`src/rtl/axis_pkg.sv`:
```
// Shared types and byte-lane helpers for the AXI-Stream header editor.
// Helper functions operate on a fixed maximum lane count; callers size-cast the results.
package axis_pkg;

  localparam int MAX_BYTES = 128;
  localparam int PCW       = 8;

  typedef logic [PCW-1:0]       cnt_t;
  typedef logic [MAX_BYTES-1:0] mask_t;

  typedef enum logic [1:0] {
    IDLE,
    PRIME,
    STREAM,
    FLUSH
  } state_e;

  function automatic cnt_t popcount_keep(input mask_t keep);
    cnt_t c;
    c = '0;
    for (int i = 0; i < MAX_BYTES; i++) c = c + cnt_t'(keep[i]);
    return c;
  endfunction

  // n ones packed against the top of an nbytes-wide lane mask
  function automatic mask_t left_mask(input cnt_t n, input cnt_t nbytes);
    mask_t m;
    m = '0;
    for (int i = 0; i < MAX_BYTES; i++)
      if (i < int'(nbytes) && i >= int'(nbytes) - int'(n)) m[i] = 1'b1;
    return m;
  endfunction

endpackage

```
`src/rtl/axis_byte_aligner.sv`:
```
// Concatenate-and-select of the residual bytes with the incoming beat.
// Produces the full/last output beat, the left-aligned tail and their lane masks.
module axis_byte_aligner
  import axis_pkg::*;
#(
  parameter int DATA_WD      = 32,
  parameter int DATA_BYTE_WD = DATA_WD / 8,
  parameter int CNT_WD       = $clog2(DATA_BYTE_WD) + 1
) (
  input  logic [DATA_WD-1:0]      r_i,
  input  logic [CNT_WD-1:0]       o_i,
  input  logic [DATA_WD-1:0]      data_i,
  input  logic [DATA_BYTE_WD-1:0] keep_i,
  output logic [DATA_WD-1:0]      head_data_o,
  output logic [DATA_BYTE_WD-1:0] head_keep_o,
  output logic [DATA_WD-1:0]      tail_data_o,
  output logic [DATA_BYTE_WD-1:0] tail_keep_o,
  output cnt_t                    total_o
);

  localparam cnt_t NB = cnt_t'(DATA_BYTE_WD);

  logic [CNT_WD+2:0]    shamt;
  logic [DATA_WD-1:0]   head_raw;
  logic [DATA_WD-1:0]   tail_raw;

  always_comb begin
    shamt       = {o_i, 3'b000};
    // Residual bytes sit in the low o lanes of R and precede data_i on the wire
    head_raw    = DATA_WD'({r_i, data_i} >> shamt);
    tail_raw    = DATA_WD'({data_i, {DATA_WD{1'b0}}} >> shamt);
    total_o     = cnt_t'(o_i) + popcount_keep(mask_t'(keep_i));
    head_keep_o = DATA_BYTE_WD'(left_mask((total_o > NB) ? NB : total_o, NB));
    tail_keep_o = DATA_BYTE_WD'(left_mask((total_o > NB) ? (total_o - NB) : cnt_t'(0), NB));
    head_data_o = '0;
    tail_data_o = '0;
    for (int i = 0; i < DATA_BYTE_WD; i++) begin
      head_data_o[8*i +: 8] = head_raw[8*i +: 8] & {8{head_keep_o[i]}};
      tail_data_o[8*i +: 8] = tail_raw[8*i +: 8] & {8{tail_keep_o[i]}};
    end
  end

endmodule

```
`src/rtl/axis_header_edit.sv`:
```
// Per-packet AXI-Stream header editor: prepends a header or strips leading bytes,
// repacking the stream so every non-last output beat is full.
module axis_header_edit
  import axis_pkg::*;
#(
  parameter int DATA_WD      = 32,
  parameter int DATA_BYTE_WD = DATA_WD / 8,
  parameter int CNT_WD       = $clog2(DATA_BYTE_WD) + 1
) (
  input  logic                    clk,
  input  logic                    rst_n,
  input  logic                    valid_in,
  input  logic [DATA_WD-1:0]      data_in,
  input  logic [DATA_BYTE_WD-1:0] keep_in,
  input  logic                    last_in,
  output logic                    ready_in,
  output logic                    valid_out,
  output logic [DATA_WD-1:0]      data_out,
  output logic [DATA_BYTE_WD-1:0] keep_out,
  output logic                    last_out,
  input  logic                    ready_out,
  input  logic                    valid_insert,
  input  logic [DATA_WD-1:0]      data_insert,
  input  logic [DATA_BYTE_WD-1:0] keep_insert,
  input  logic [CNT_WD-1:0]       byte_insert_cnt,
  input  logic                    mode_strip,
  output logic                    ready_insert,
  output logic                    pkt_drop
);

  localparam cnt_t              NB  = cnt_t'(DATA_BYTE_WD);
  localparam logic [CNT_WD-1:0] N_C = CNT_WD'(DATA_BYTE_WD);

  state_e                  state_q, state_d;
  logic [DATA_WD-1:0]      r_q, r_d;
  logic [CNT_WD-1:0]       o_q, o_d;
  logic                    valid_q, valid_d;
  logic [DATA_WD-1:0]      data_q, data_d;
  logic [DATA_BYTE_WD-1:0] keep_q, keep_d;
  logic                    last_q, last_d;
  logic                    drop_q, drop_d;

  logic                    load_en, beat_fire, cmd_fire;
  logic [CNT_WD-1:0]       ins_cnt, strip_cnt;
  logic [DATA_WD-1:0]      head_data, tail_data;
  logic [DATA_BYTE_WD-1:0] head_keep, tail_keep;
  cnt_t                    total;
  logic                    unused_keep_insert;

  assign unused_keep_insert = ^keep_insert;

  assign load_en      = !valid_q || ready_out;
  assign ready_in     = ((state_q == PRIME) || (state_q == STREAM)) && load_en;
  assign ready_insert = (state_q == IDLE);
  assign beat_fire    = valid_in && ready_in;
  assign cmd_fire     = valid_insert && ready_insert;

  // Out-of-range counts clamp to a full beat
  assign ins_cnt   = (byte_insert_cnt == '0 || byte_insert_cnt > N_C) ? N_C : byte_insert_cnt;
  assign strip_cnt = (byte_insert_cnt > N_C) ? N_C : byte_insert_cnt;

  assign valid_out = valid_q;
  assign data_out  = data_q;
  assign keep_out  = keep_q;
  assign last_out  = last_q;
  assign pkt_drop  = drop_q;

  axis_byte_aligner #(
    .DATA_WD     (DATA_WD),
    .DATA_BYTE_WD(DATA_BYTE_WD),
    .CNT_WD      (CNT_WD)
  ) u_aligner (
    .r_i        (r_q),
    .o_i        (o_q),
    .data_i     (data_in),
    .keep_i     (keep_in),
    .head_data_o(head_data),
    .head_keep_o(head_keep),
    .tail_data_o(tail_data),
    .tail_keep_o(tail_keep),
    .total_o    (total)
  );

  always_ff @(posedge clk or negedge rst_n) begin
    if (!rst_n) begin
      state_q <= IDLE;
      r_q     <= '0;
      o_q     <= '0;
      valid_q <= 1'b0;
      data_q  <= '0;
      keep_q  <= '0;
      last_q  <= 1'b0;
      drop_q  <= 1'b0;
    end else begin
      state_q <= state_d;
      r_q     <= r_d;
      o_q     <= o_d;
      valid_q <= valid_d;
      data_q  <= data_d;
      keep_q  <= keep_d;
      last_q  <= last_d;
      drop_q  <= drop_d;
    end
  end

  always_comb begin
    state_d = state_q;
    r_d     = r_q;
    o_d     = o_q;
    valid_d = valid_q;
    data_d  = data_q;
    keep_d  = keep_q;
    last_d  = last_q;
    drop_d  = 1'b0;
    if (load_en) valid_d = 1'b0;

    unique case (state_q)
      IDLE: begin
        if (cmd_fire) begin
          if (!mode_strip) begin
            r_d     = data_insert;
            o_d     = ins_cnt;
            state_d = STREAM;
          end else if (strip_cnt == '0) begin
            o_d     = '0;
            state_d = STREAM;
          end else begin
            o_d     = N_C - strip_cnt;
            state_d = PRIME;
          end
        end
      end
      PRIME: begin
        if (beat_fire) begin
          r_d = data_in;
          if (!last_in) begin
            state_d = STREAM;
          end else begin
            // Single-beat strip packet: whatever survives the strip is the whole output
            state_d = IDLE;
            if (total > NB) begin
              valid_d = 1'b1;
              data_d  = tail_data;
              keep_d  = tail_keep;
              last_d  = 1'b1;
            end else begin
              drop_d = 1'b1;
            end
          end
        end
      end
      STREAM: begin
        if (beat_fire) begin
          valid_d = 1'b1;
          data_d  = head_data;
          keep_d  = head_keep;
          if (!last_in) begin
            last_d = 1'b0;
            r_d    = data_in;
          end else if (total <= NB) begin
            last_d  = 1'b1;
            state_d = IDLE;
          end else begin
            last_d  = 1'b0;
            r_d     = tail_data;
            o_d     = CNT_WD'(total - NB);
            state_d = FLUSH;
          end
        end
      end
      FLUSH: begin
        if (load_en) begin
          valid_d = 1'b1;
          data_d  = r_q;
          keep_d  = DATA_BYTE_WD'(left_mask(cnt_t'(o_q), NB));
          last_d  = 1'b1;
          state_d = IDLE;
        end
      end
      default: state_d = IDLE;
    endcase
  end

endmodule
```
`config.mk`:
```
export PLATFORM = asap7
export DESIGN_NAME = axis_header_edit
export DESIGN_NICKNAME = d
export VERILOG_FILES = /design/src/rtl/axis_pkg.sv /design/src/rtl/axis_byte_aligner.sv /design/src/rtl/axis_header_edit.sv
export SDC_FILE = /design/constraint.sdc
export NUM_CORES = 1
export LEC_CHECK = 0
export BUFFER_PORTS_ARGS = -buffer_cell BUFx2_ASAP7_75t_R
export CORE_MARGIN = 2.5
export CORE_UTILIZATION = 53
export CORNER = BC
export DETAILED_ROUTE_END_ITERATION = 8
export PLACE_DENSITY = 0.8
export SLEW_MARGIN = 5
export SYNTH_ARGS = -nofsm -noshare
export SYNTH_HDL_FRONTEND = slang
export SYNTH_SLANG_ARGS = --single-unit
```
`constraint.sdc`:
```
# times in ps, capacitances in fF
create_clock -name clk -period 425 [get_ports clk]
set_input_delay 21.25 -clock clk [delete_from_list [all_inputs] [get_ports clk]]
set_output_delay 21.25 -clock clk [all_outputs]
set_load 1 [all_outputs]
```
Yosys cells after proc, flatten, opt, wreduce, memory -nomap -nowiden
Index checks and enable logic that the tools add are counted.
- add/sub/neg operators: 9
- order comparisons: 15
- eq/ne operators: 13
- shift operators: 2
- muxes and demuxes: 71
- bitwise operators: 8
- reduce and logical (&&, ||, !) cells: 17
- operators with widths (kind ; count):
    $mux W32 ; 11
    $ge A3 B32 Y1 const A ; 6
    $pmux W32 S3 ; 2
    $shr A64 B6 Y32 ; 2
    $ge A1 B32 Y1 const A ; 3
    $ge A2 B32 Y1 const A ; 3
    $and A8 B8 Y8 ; 8
    $mux W1 ; 29
    $mux W3 ; 8
    $mux W4 ; 5
    $mux W2 ; 9
    $sub A3 B8 Y9 const A ; 2
    $add A8 B1 Y8 ; 2
    $mux W8 ; 2
    $ne A2 B2 Y1 const B ; 7
    $pmux W4 S3 ; 1
    $reduce_and A6 Y1 ; 2
    $reduce_and A5 Y1 ; 2
    $add A3 B8 Y8 ; 1
    $gt A8 B3 Y1 const B ; 1
    $le A8 B3 Y1 const B ; 1
    $pmux W2 S4 ; 1
    $sub A8 B3 Y8 const B ; 1
    $logic_not A3 Y1 ; 2
    other kinds (16) ; 24
- register bits: 76
- bits of input ports: 82
- output and inout bits: 41
- word-level logic and storage cells: 143

Depth between registers and ports, before layout
Gate-level depths: netlist of the first run.
- word-level depth: 14
- depth in mapped cells: 18
- depth with buffers taken out: 13

By module
From an unflattened synthesis of the first run, not the netlist that was laid out.
- cell total of the unflattened synthesis: 1163
- area total of the unflattened synthesis: 128.668 µm²
- modules (own cells, without submodules) (module ; instances ; cells each ; area each (µm²) ; sequential area each (µm²)):
    axis_header_edit ; 1 ; 749 ; 87.509 ; 28.810
    axis_byte_aligner ; 1 ; 414 ; 41.159 ; 0.000

Least setup slack after synthesis of the first run
OpenSTA, ideal clock, no wires.
- kind: reg-to-reg
- from: reg o_q[0]
- to: reg data_q[24] (netlist: data_out[24])
- library setup time: 15.0 ps
- arrival time: 445.4 ps
- required time: 410.0 ps
- path slack: -35.4 ps
- stages on the path, launching flop included: 18
- clock period less this slack: 460.4 ps
- cells stage by stage: DFFASRHQNx1 BUFx2 INVx1 BUFx2 BUFx2 FAx1 INVx1 AND2x2 INVx1 FAx1 NOR2x1 AO21x1 OA31x2 AO21x1 BUFx6f BUFx12f BUFx6f AOI21x1
- longest elaborated chain between the ends: 11
- ends and longest elaborated chain (what ; RTL line ; text):
    start: declaration ; axis_header_edit.sv:36 ; logic [CNT_WD-1:0] o_q, o_d;
    start signal: assignment ; axis_header_edit.sv:88 ; o_q <= '0;
    start signal: assignment ; axis_header_edit.sv:97 ; o_q <= o_d;
    $add A3 B8 Y8 ; axis_byte_aligner.sv:32 ; total_o = cnt_t'(o_i) + popcount_keep(mask_t'(keep_i));
    $sub A8 B3 Y8 or $gt A8 B3 Y1 (tied branches) ; axis_byte_aligner.sv:34, axis_byte_aligner.sv:33, axis_header_edit.sv:141 ;
    $mux W8 ; axis_byte_aligner.sv:34 ; tail_keep_o = DATA_BYTE_WD'(left_mask((total_o > NB) ? (total_o - NB) : cnt_t'(0), NB));
    $sub A3 B8 Y9 ; axis_pkg.sv:30 ; if (i < int'(nbytes) && i >= int'(nbytes) - int'(n)) m[i] = 1'b1;
    $ge A3 B32 Y1 ; axis_pkg.sv:30 ;
    $mux W1 ; axis_pkg.sv:30 ;
    $and A8 B8 Y8 ; axis_byte_aligner.sv:39 ; tail_data_o[8*i +: 8] = tail_raw[8*i +: 8] & {8{tail_keep_o[i]}};
    $mux W32 ; axis_header_edit.sv:141 ; if (total > NB) begin
    $mux W32 ; axis_header_edit.sv:136 ; if (!last_in) begin
    $mux W32 ; axis_header_edit.sv:134 ; if (beat_fire) begin
    $pmux W32 S3 ; axis_header_edit.sv:117 ; unique case (state_q)
    end signal: assignment ; axis_header_edit.sv:99 ; data_q <= data_d;
    end: declaration ; axis_header_edit.sv:38 ; logic [DATA_WD-1:0] data_q, data_d;
Several ways; a longest one is shown, not always the timed one. The select of a mux whose other input is x is not followed.
A chain may end at the register's enable or synchronous reset.

Worst setup path in the final report of the first run
- from: reg o_q[0]
- to: reg r_q[4]
- longest elaborated chain between the ends: 11
- ends and longest elaborated chain (what ; RTL line ; text):
    $add A3 B8 Y8 ; axis_byte_aligner.sv:32 ;
    $sub A8 B3 Y8 or $gt A8 B3 Y1 (tied branches) ; axis_byte_aligner.sv:34 ;
    $mux W8 ; axis_byte_aligner.sv:34 ;
    $sub A3 B8 Y9 ; axis_pkg.sv:30 ;
    $ge A1 B32 Y1 ; axis_pkg.sv:30 ;
    $mux W1 ; axis_pkg.sv:30 ;
    $and A8 B8 Y8 ; axis_byte_aligner.sv:39 ;
    $mux W32 ; axis_header_edit.sv:160 ; end else if (total <= NB) begin
    $mux W32 ; axis_header_edit.sv:157 ; if (!last_in) begin
    $mux W32 ; axis_header_edit.sv:153 ; if (beat_fire) begin
    $pmux W32 S3 ; axis_header_edit.sv:117 ;
    end signal: assignment ; axis_header_edit.sv:96 ; r_q <= r_d;
    end: declaration ; axis_header_edit.sv:35 ; logic [DATA_WD-1:0] r_q, r_d;
Several ways; a longest one is shown, not always the timed one. The select of a mux whose other input is x is not followed.

==> flow_metrics.tcl, run 1 <==
set metrics [dict create \
    fin_crit_sh_pct 96.1 \
    worst_max_slew_margin_expressed_relative_to_the_limit_pct 29.8 \
    placement_row_count 52 \
    routed_wl_mm 3.48 \
    avg_synthesized_cell_area_sq_um 0.124 \
    drc_errors 0 \
    synth_largest_type_area_fraction_pct 26.8 \
    clockRootBuffer "BUFx4" \
    cp_startpoint_kind "flip-flop" \
    via_count_of_the_first_global_routing_pass 8578 \
    synth.top_cells.by_area "DFFASRHQNx1 27%, AO21x1 8.1%, OA21x2 6.6%" \
    slew_violations 0 \
    dr.first_iter.drc_count 376 \
    path_clk_slew_ps 21 \
    setup-violations-final 0 \
    synth_flop_cell "DFFASRHQNx1" \
    post_synthesis_sequential_element_count 76 \
    clk-insertion-delay-late_ps 49 \
    power_mw 3.41 \
    ys_async_sr_fraction_pct 100 \
    finalSetupTns_ps 0 \
    routed-via-count 10200 \
    tritoncts.num_buffers 9 \
    area_delta_synth_final_pct 13.2 \
    hold_ws_ps 2.48 \
    cp_data_required_time_ps 470 \
    diodes 0 \
    final_common_cell "BUFx2" \
    drt_first_pass_iters 4 \
    cp_data_arrival_time_ps 453 \
    cpPeakStageDelay_ps 56 \
    crit_path_cell_trace "INVx3, FAx1, INVx1, AND2x2, INVx2, FAx1, XOR2x2, AO21x1, NAND2x1, OA31x2, AOI21x1, BUFx3, OA211x2, AO21x1" \
    avgViaCountPerCell 8.85 \
    status "complete, no violations" \
    final_cell_mix "148 x BUFx2, 103 x INVx1, 98 x AO21x1" \
    clock_tree_from_tritoncts "done" \
    min_period_ps 408 \
    min-delay-path-class "in2reg" \
    crit_path_end_kind "flip-flop" \
    yosys_warnings 1 \
    grt_util_all_layers_pct 10.9 \
    place.detailed.hpwl_mm 2.45 \
    finalClockSkew_ps 3.74 \
    max_freq_mhz 2450 \
    critical_path_buf_inv_count 4 \
    timing_hold_violations_final 0 \
    ys_types 42 \
    sinks_on_clock_net 76 \
    grt_overflow_total 0 \
    netlist.top_cell.by_area "DFFASRHQNx1" \
    ios 123 \
    htreeDepth 3 \
    rsz0062_at_grt "false" \
    post_route_cells_drive_above_1_share_pct 41.4 \
    clk_path_buf_depth 2 \
    power-per-cell-area_nw_per_um2 28000 \
    antenna_left 0 \
    tightestPinTransition_ps 225 \
    gp_routability_congestion 0.618 \
    port_buffers 118 \
    global_route_wire_length_before_repair_mm 5.05 \
    max_cap_violations 0 \
    floorplan.die_area_sq_um 371 \
    routedWlPerCell_um 3.02 \
    worst_vdd_rail_ir_drop_v 0.0100 \
    static-leakage-power_nw 60.4 \
    floorplan.die.height_um 19.3 \
    path_class "reg2reg" \
    top_cell_family_by_delay_on_the_critical_path "compound AO/OA/AOI/OAI gates" \
    fin_nets 1127 \
    initial_utilization_pct 54.0 \
    synthesis.instances 869 \
    synthesis.area_sq_um 108 \
    maximum_number_of_pins_on_one_net_before_global_route_repair 109 \
    floorplan.die.width_um 19.3 \
    timing.critical_path.slowest_stage_cell "FAx1" \
    coreArea_sq_um 199 \
    critical_path_peak_fanout 32 \
    synth_sequential_area_ratio_pct 26.8 \
]
[through the flow]
| stage | instances | util, % | area [sq um] | worst slack (ps) |
|---|---|---|---|---|
| floorplan | 944 | - | 111 | 3.73 |
| global placement | 1107 | 59.2 | 118 | 20.2 |
| detailed placement | 1107 | 59.2 | 118 | 16.9 |
| CTS | 1149 | 61.0 | 122 | 14.1 |
| global route | 1152 | 61.1 | 122 | 2.68 |
| finish | 1152 | 61.1 | 122 | 16.8 |
[path summary, 6_finish.rpt]
path                                     startpoint                  endpoint  slack [ps]  cells past startpoint
max in group asynchronous                     rst_n       r_q[21]$_DFFE_PN0P_         339                      4
hold / removal                            ready_out        pkt_drop$_DFF_PN0_           2                      3
setup / recovery                 o_q[0]$_DFFE_PN0P_        r_q[4]$_DFFE_PN0P_          17                     14
min in group asynchronous                     rst_n  data_out[20]$_DFFE_PN0P_           4                      3
hold reg to reg            data_out[11]$_DFFE_PN0P_  data_out[11]$_DFFE_PN0P_          39                      1
setup reg to reg                 o_q[0]$_DFFE_PN0P_        r_q[4]$_DFFE_PN0P_          17                     14
[area by class of cell]
class | instances | area [sq um]
fillers | 1105 | 77.5
clock inverters | 5 | 0.408
well taps | 104 | 3.03
multi-input cells | 610 | 68.0
tie cells | 76 | 3.32
inverters | 107 | 4.80
flip-flops and latches | 76 | 28.8
clock buffers | 11 | 1.22
repair buffers | 163 | 12.2
[state kept, by name, indices dropped and copies added, names as in the netlist]
register	cells
r_q	32
last_out	1
keep_out	4
valid_out	1
o_q	3
pkt_drop	1
state_q	2
data_out	32
[Yosys cell counts, types with 8 or more instances]
cell	instances
DFFASRHQNx1	76
AOI21x1	21
OA211x2	56
OA22x2	14
OA222x2	8
NAND2x1	50
NOR2x1	18
AO22x1	30
INVx1	105
AND3x1	18
BUFx2	64
OR2x2	17
AO22x2	21
OA21x2	70
AOI211x1	10
AND2x2	49
AO221x1	46
AO32x1	11
OAI21x1	19
AO21x1	100
AOI22x1	11
AND4x1	14
[power breakdown]
group          leakage [nW]  internal (mW)  total [mW]  switching, mW
Sequential             8.87          0.481       0.600          0.119
Clock                  1.25         0.0764       0.182          0.105
Combinational          50.3           1.22        2.63           1.41
Total                  60.4           1.78        3.41           1.63
[layer usage]
metal	track usage (%)	up-vias	wire, um
M7	0	-	0
M6	0	0	12
M5	4.38	12	239
M4	4.66	194	690
M3	21.2	1221	1570
M2	23.2	5290	966
M1	-	3477	-
[cells by family after synthesis]
kind of cell,Yosys count,synth area share (%)
AND/OR/NAND/NOR,173,14.5
flip-flops,76,26.8
AO/OA/AOI/OAI,428,47.3
XOR/XNOR,7,1.06
buffers and inverters,182,10.0
other,1,0.0406
adder cells (fa/ha/maj),2,0.379
[worst min-delay path, cell delays in order]
cell and delay, ps:
BUFx2 10, OR2x2 20, AND4x1 14
[what timing repair did]
action / in CTS / in global routing
endpoints found under the hold margin: 49 / 3
hold buffers: 26 / 3
setup buffers: 0 / 0
endpoints found under the setup margin: 0 / 6
resized for setup: 0 / 1
No activity file was read; power rests on OpenSTA's default activity.
==> run 2: changes to the inputs <==
CORE_ASPECT_RATIO = 0.75   (was unset)
SLEW_MARGIN = 20   (was 5)
==> run 2 against run 1 <==
Die area up 0.40%. Largest cell class unchanged. Via count barely moved. Worst setup slack got worse by 3.6 ps. Critical path type unchanged. Cell area about the same.
==> flow_metrics.tcl, run 2 (synthesis gave the netlist of run 1 again) <==
set metrics [dict create \
    critical_path.most_common_cell "FAx1" \
    worst_vdd_rail_ir_drop_v 0.00902 \
    coreArea_sq_um 195 \
    floorplan.die.width_um 21.5 \
    clockRootBuffer "BUFx4" \
    fin_nets 1128 \
    post-cts-setup-buffers 0 \
    static-leakage-power_nw 60.9 \
    diodes 0 \
    hold_ws_ps 0.615 \
    finalClockSkew_ps 3.60 \
    routed-via-count 10200 \
    cp_data_required_time_ps 463 \
    r2r-end "r_q[29]$_DFFE_PN0P_" \
    ff2ff_setup_slack_ps 13 \
    crit_path_cell_trace "INVx3, FAx1, INVx1, AND2x2, INVx2, FAx1, XOR2x2, AO21x1, NAND2x1, OA31x2, AO21x2, AO22x2" \
    avgViaCountPerCell 8.97 \
    critical_path_peak_fanout 32 \
    gp_routability_congestion 0.623 \
    worstRegToRegCells 12 \
    ios 123 \
    grt_overflow_total 0 \
    finish.utilization_pct 62.5 \
    finalSetupTns_ps 0 \
    clk_path_buf_depth 2 \
    maximum_number_of_pins_on_one_net_before_global_route_repair 109 \
    cp-endpoint "r_q[29]$_DFFE_PN0P_" \
    via_count_of_the_first_global_routing_pass 8658 \
    htreeDepth 3 \
    timing_hold_violations_final 0 \
    min_period_ps 412 \
    final_common_cell "BUFx2" \
    path_clk_slew_ps 20 \
    r2r_start "o_q[0]$_DFFE_PN0P_" \
    routed_wl_mm 3.52 \
    startpoint "o_q[0]$_DFFE_PN0P_" \
    global_route_wire_length_before_repair_mm 5.13 \
    port_buffers 118 \
    max_cap_violations 0 \
    fin_crit_sh_pct 96.9 \
    initial_utilization_pct 55.2 \
    crit_cells 12 \
    routedWlPerCell_um 3.09 \
    sinks_on_clock_net 76 \
    max_freq_mhz 2430 \
    tritoncts.num_buffers 9 \
    path_class "reg2reg" \
    drt_first_pass_iters 4 \
    post_route_cells_drive_above_1_share_pct 41.4 \
    cp_startpoint_kind "flip-flop" \
    clk-insertion-delay-late_ps 51 \
    clock_tree_from_tritoncts "done" \
    grt_util_all_layers_pct 10.9 \
    cp_data_arrival_time_ps 450 \
    timing.critical_path.slowest_stage_cell "FAx1" \
    floorplan.die_area_sq_um 372 \
    cpPeakStageDelay_ps 55 \
    crit_path_end_kind "flip-flop" \
    critical_path_buf_inv_count 3 \
    slew_violations 0 \
    final.fill_count 1096 \
    top_cell_family_by_delay_on_the_critical_path "compound AO/OA/AOI/OAI gates" \
    placement_row_count 44 \
    antenna_left 0 \
    tightestPinTransition_ps 172 \
    drc_errors 0 \
    setup-violations-final 0 \
    power_mw 3.42 \
    dr.first_iter.drc_count 531 \
    final_cell_mix "148 x BUFx2, 103 x INVx1, 99 x AO21x1" \
    worst_max_slew_margin_expressed_relative_to_the_limit_pct 46.2 \
    area_delta_synth_final_pct 13.2 \
    floorplan.die.height_um 17.3 \
    min-delay-path-class "in2reg" \
    status "complete, no violations" \
    timing.hold.worst.start "data_insert[1]" \
    place.detailed.hpwl_mm 2.51 \
    rsz0062_at_grt "false" \
    power-per-cell-area_nw_per_um2 28000 \
]
[run 2: cell count changes in the layout (fill, tap and decap cells not counted)]
cell / before / now
BUFx6f: 2 / 1
AO21x2: 2 / 1
BUFx12: 1 / 0
INVx4: 1 / 2
INVx3: 4 / 2
AO21x1: 98 / 99
BUFx4f: 0 / 1
BUFx16f: 0 / 2
INVx5: 2 / 4
BUFx3: 14 / 12
BUFx8: 0 / 1
[run 2: worst register-to-register path, stage delays in order, from the launching register on]
cell and delay [ps]:
DFFASRHQNx1 52, INVx3 10, FAx1 55, INVx1 16, AND2x2 20, INVx2 9, FAx1 23, XOR2x2 28
AO21x1 25, NAND2x1 22, OA31x2 38, AO21x2 54, AO22x2 47
[run 2: final cells by class]
type | instances | area (sq um) | share of cell area (%)
inverters | 107 | 4.80 | 3.93
well taps | 88 | 2.57 | 2.11
clock buffers | 10 | 1.09 | 0.897
multi-input cells | 610 | 68.0 | 55.8
tie cells | 76 | 3.32 | 2.73
repair buffers | 164 | 12.7 | 10.5
flip-flops and latches | 76 | 28.8 | 23.6
clock inverters | 6 | 0.554 | 0.454
[run 2: what timing repair did]
action                                  4_1_cts  5_1_grt
endpoints found under the hold margin        52        2
endpoints found under the setup margin        0        3
resized for setup                             0        1
hold buffers                                 28        2
[run 2: how the worst min path moves through the flow]
stage               slack, ps  depth (start not counted)                        to
floorplan                   4                          0   data_out[0]$_DFFE_PN0P_
global placement           38                          1  data_out[10]$_DFFE_PN0P_
detailed placement         39                          1  data_out[10]$_DFFE_PN0P_
CTS                       0.3                          3        pkt_drop$_DFF_PN0_
global route              0.6                          3        r_q[2]$_DFFE_PN0P_
finish                    0.6                          3        r_q[1]$_DFFE_PN0P_
[run 2: routing by layer]
layer	vias up	share of wire, %	wire, um	GRT usage (%)
M6	0	0.31	11	0.148
M3	1292	43	1530	19.8
M4	169	22	790	6.05
M7	-	0	0	0
M1	3480	-	-	-
M2	5249	29	1030	24.8
M5	12	4.6	160	2.83
[run 2: per-stage QoR]
step	std cells	setup slack, ps	cell area (sq um)
final	1137	13.2	122
after global routing	1137	2.70	122
after CTS	1135	17.6	122
after detailed placement	1091	19.2	118
after global placement	1089	23.5	117
after floorplan	944	3.73	111
[run 2: power by group]
group / switching [mW] / leakage [nW] / internal (mW)
Clock: 0.116 / 1.26 / 0.0711
Combinational: 1.42 / 50.8 / 1.21
Sequential: 0.117 / 8.87 / 0.480
Total: 1.65 / 60.9 / 1.76
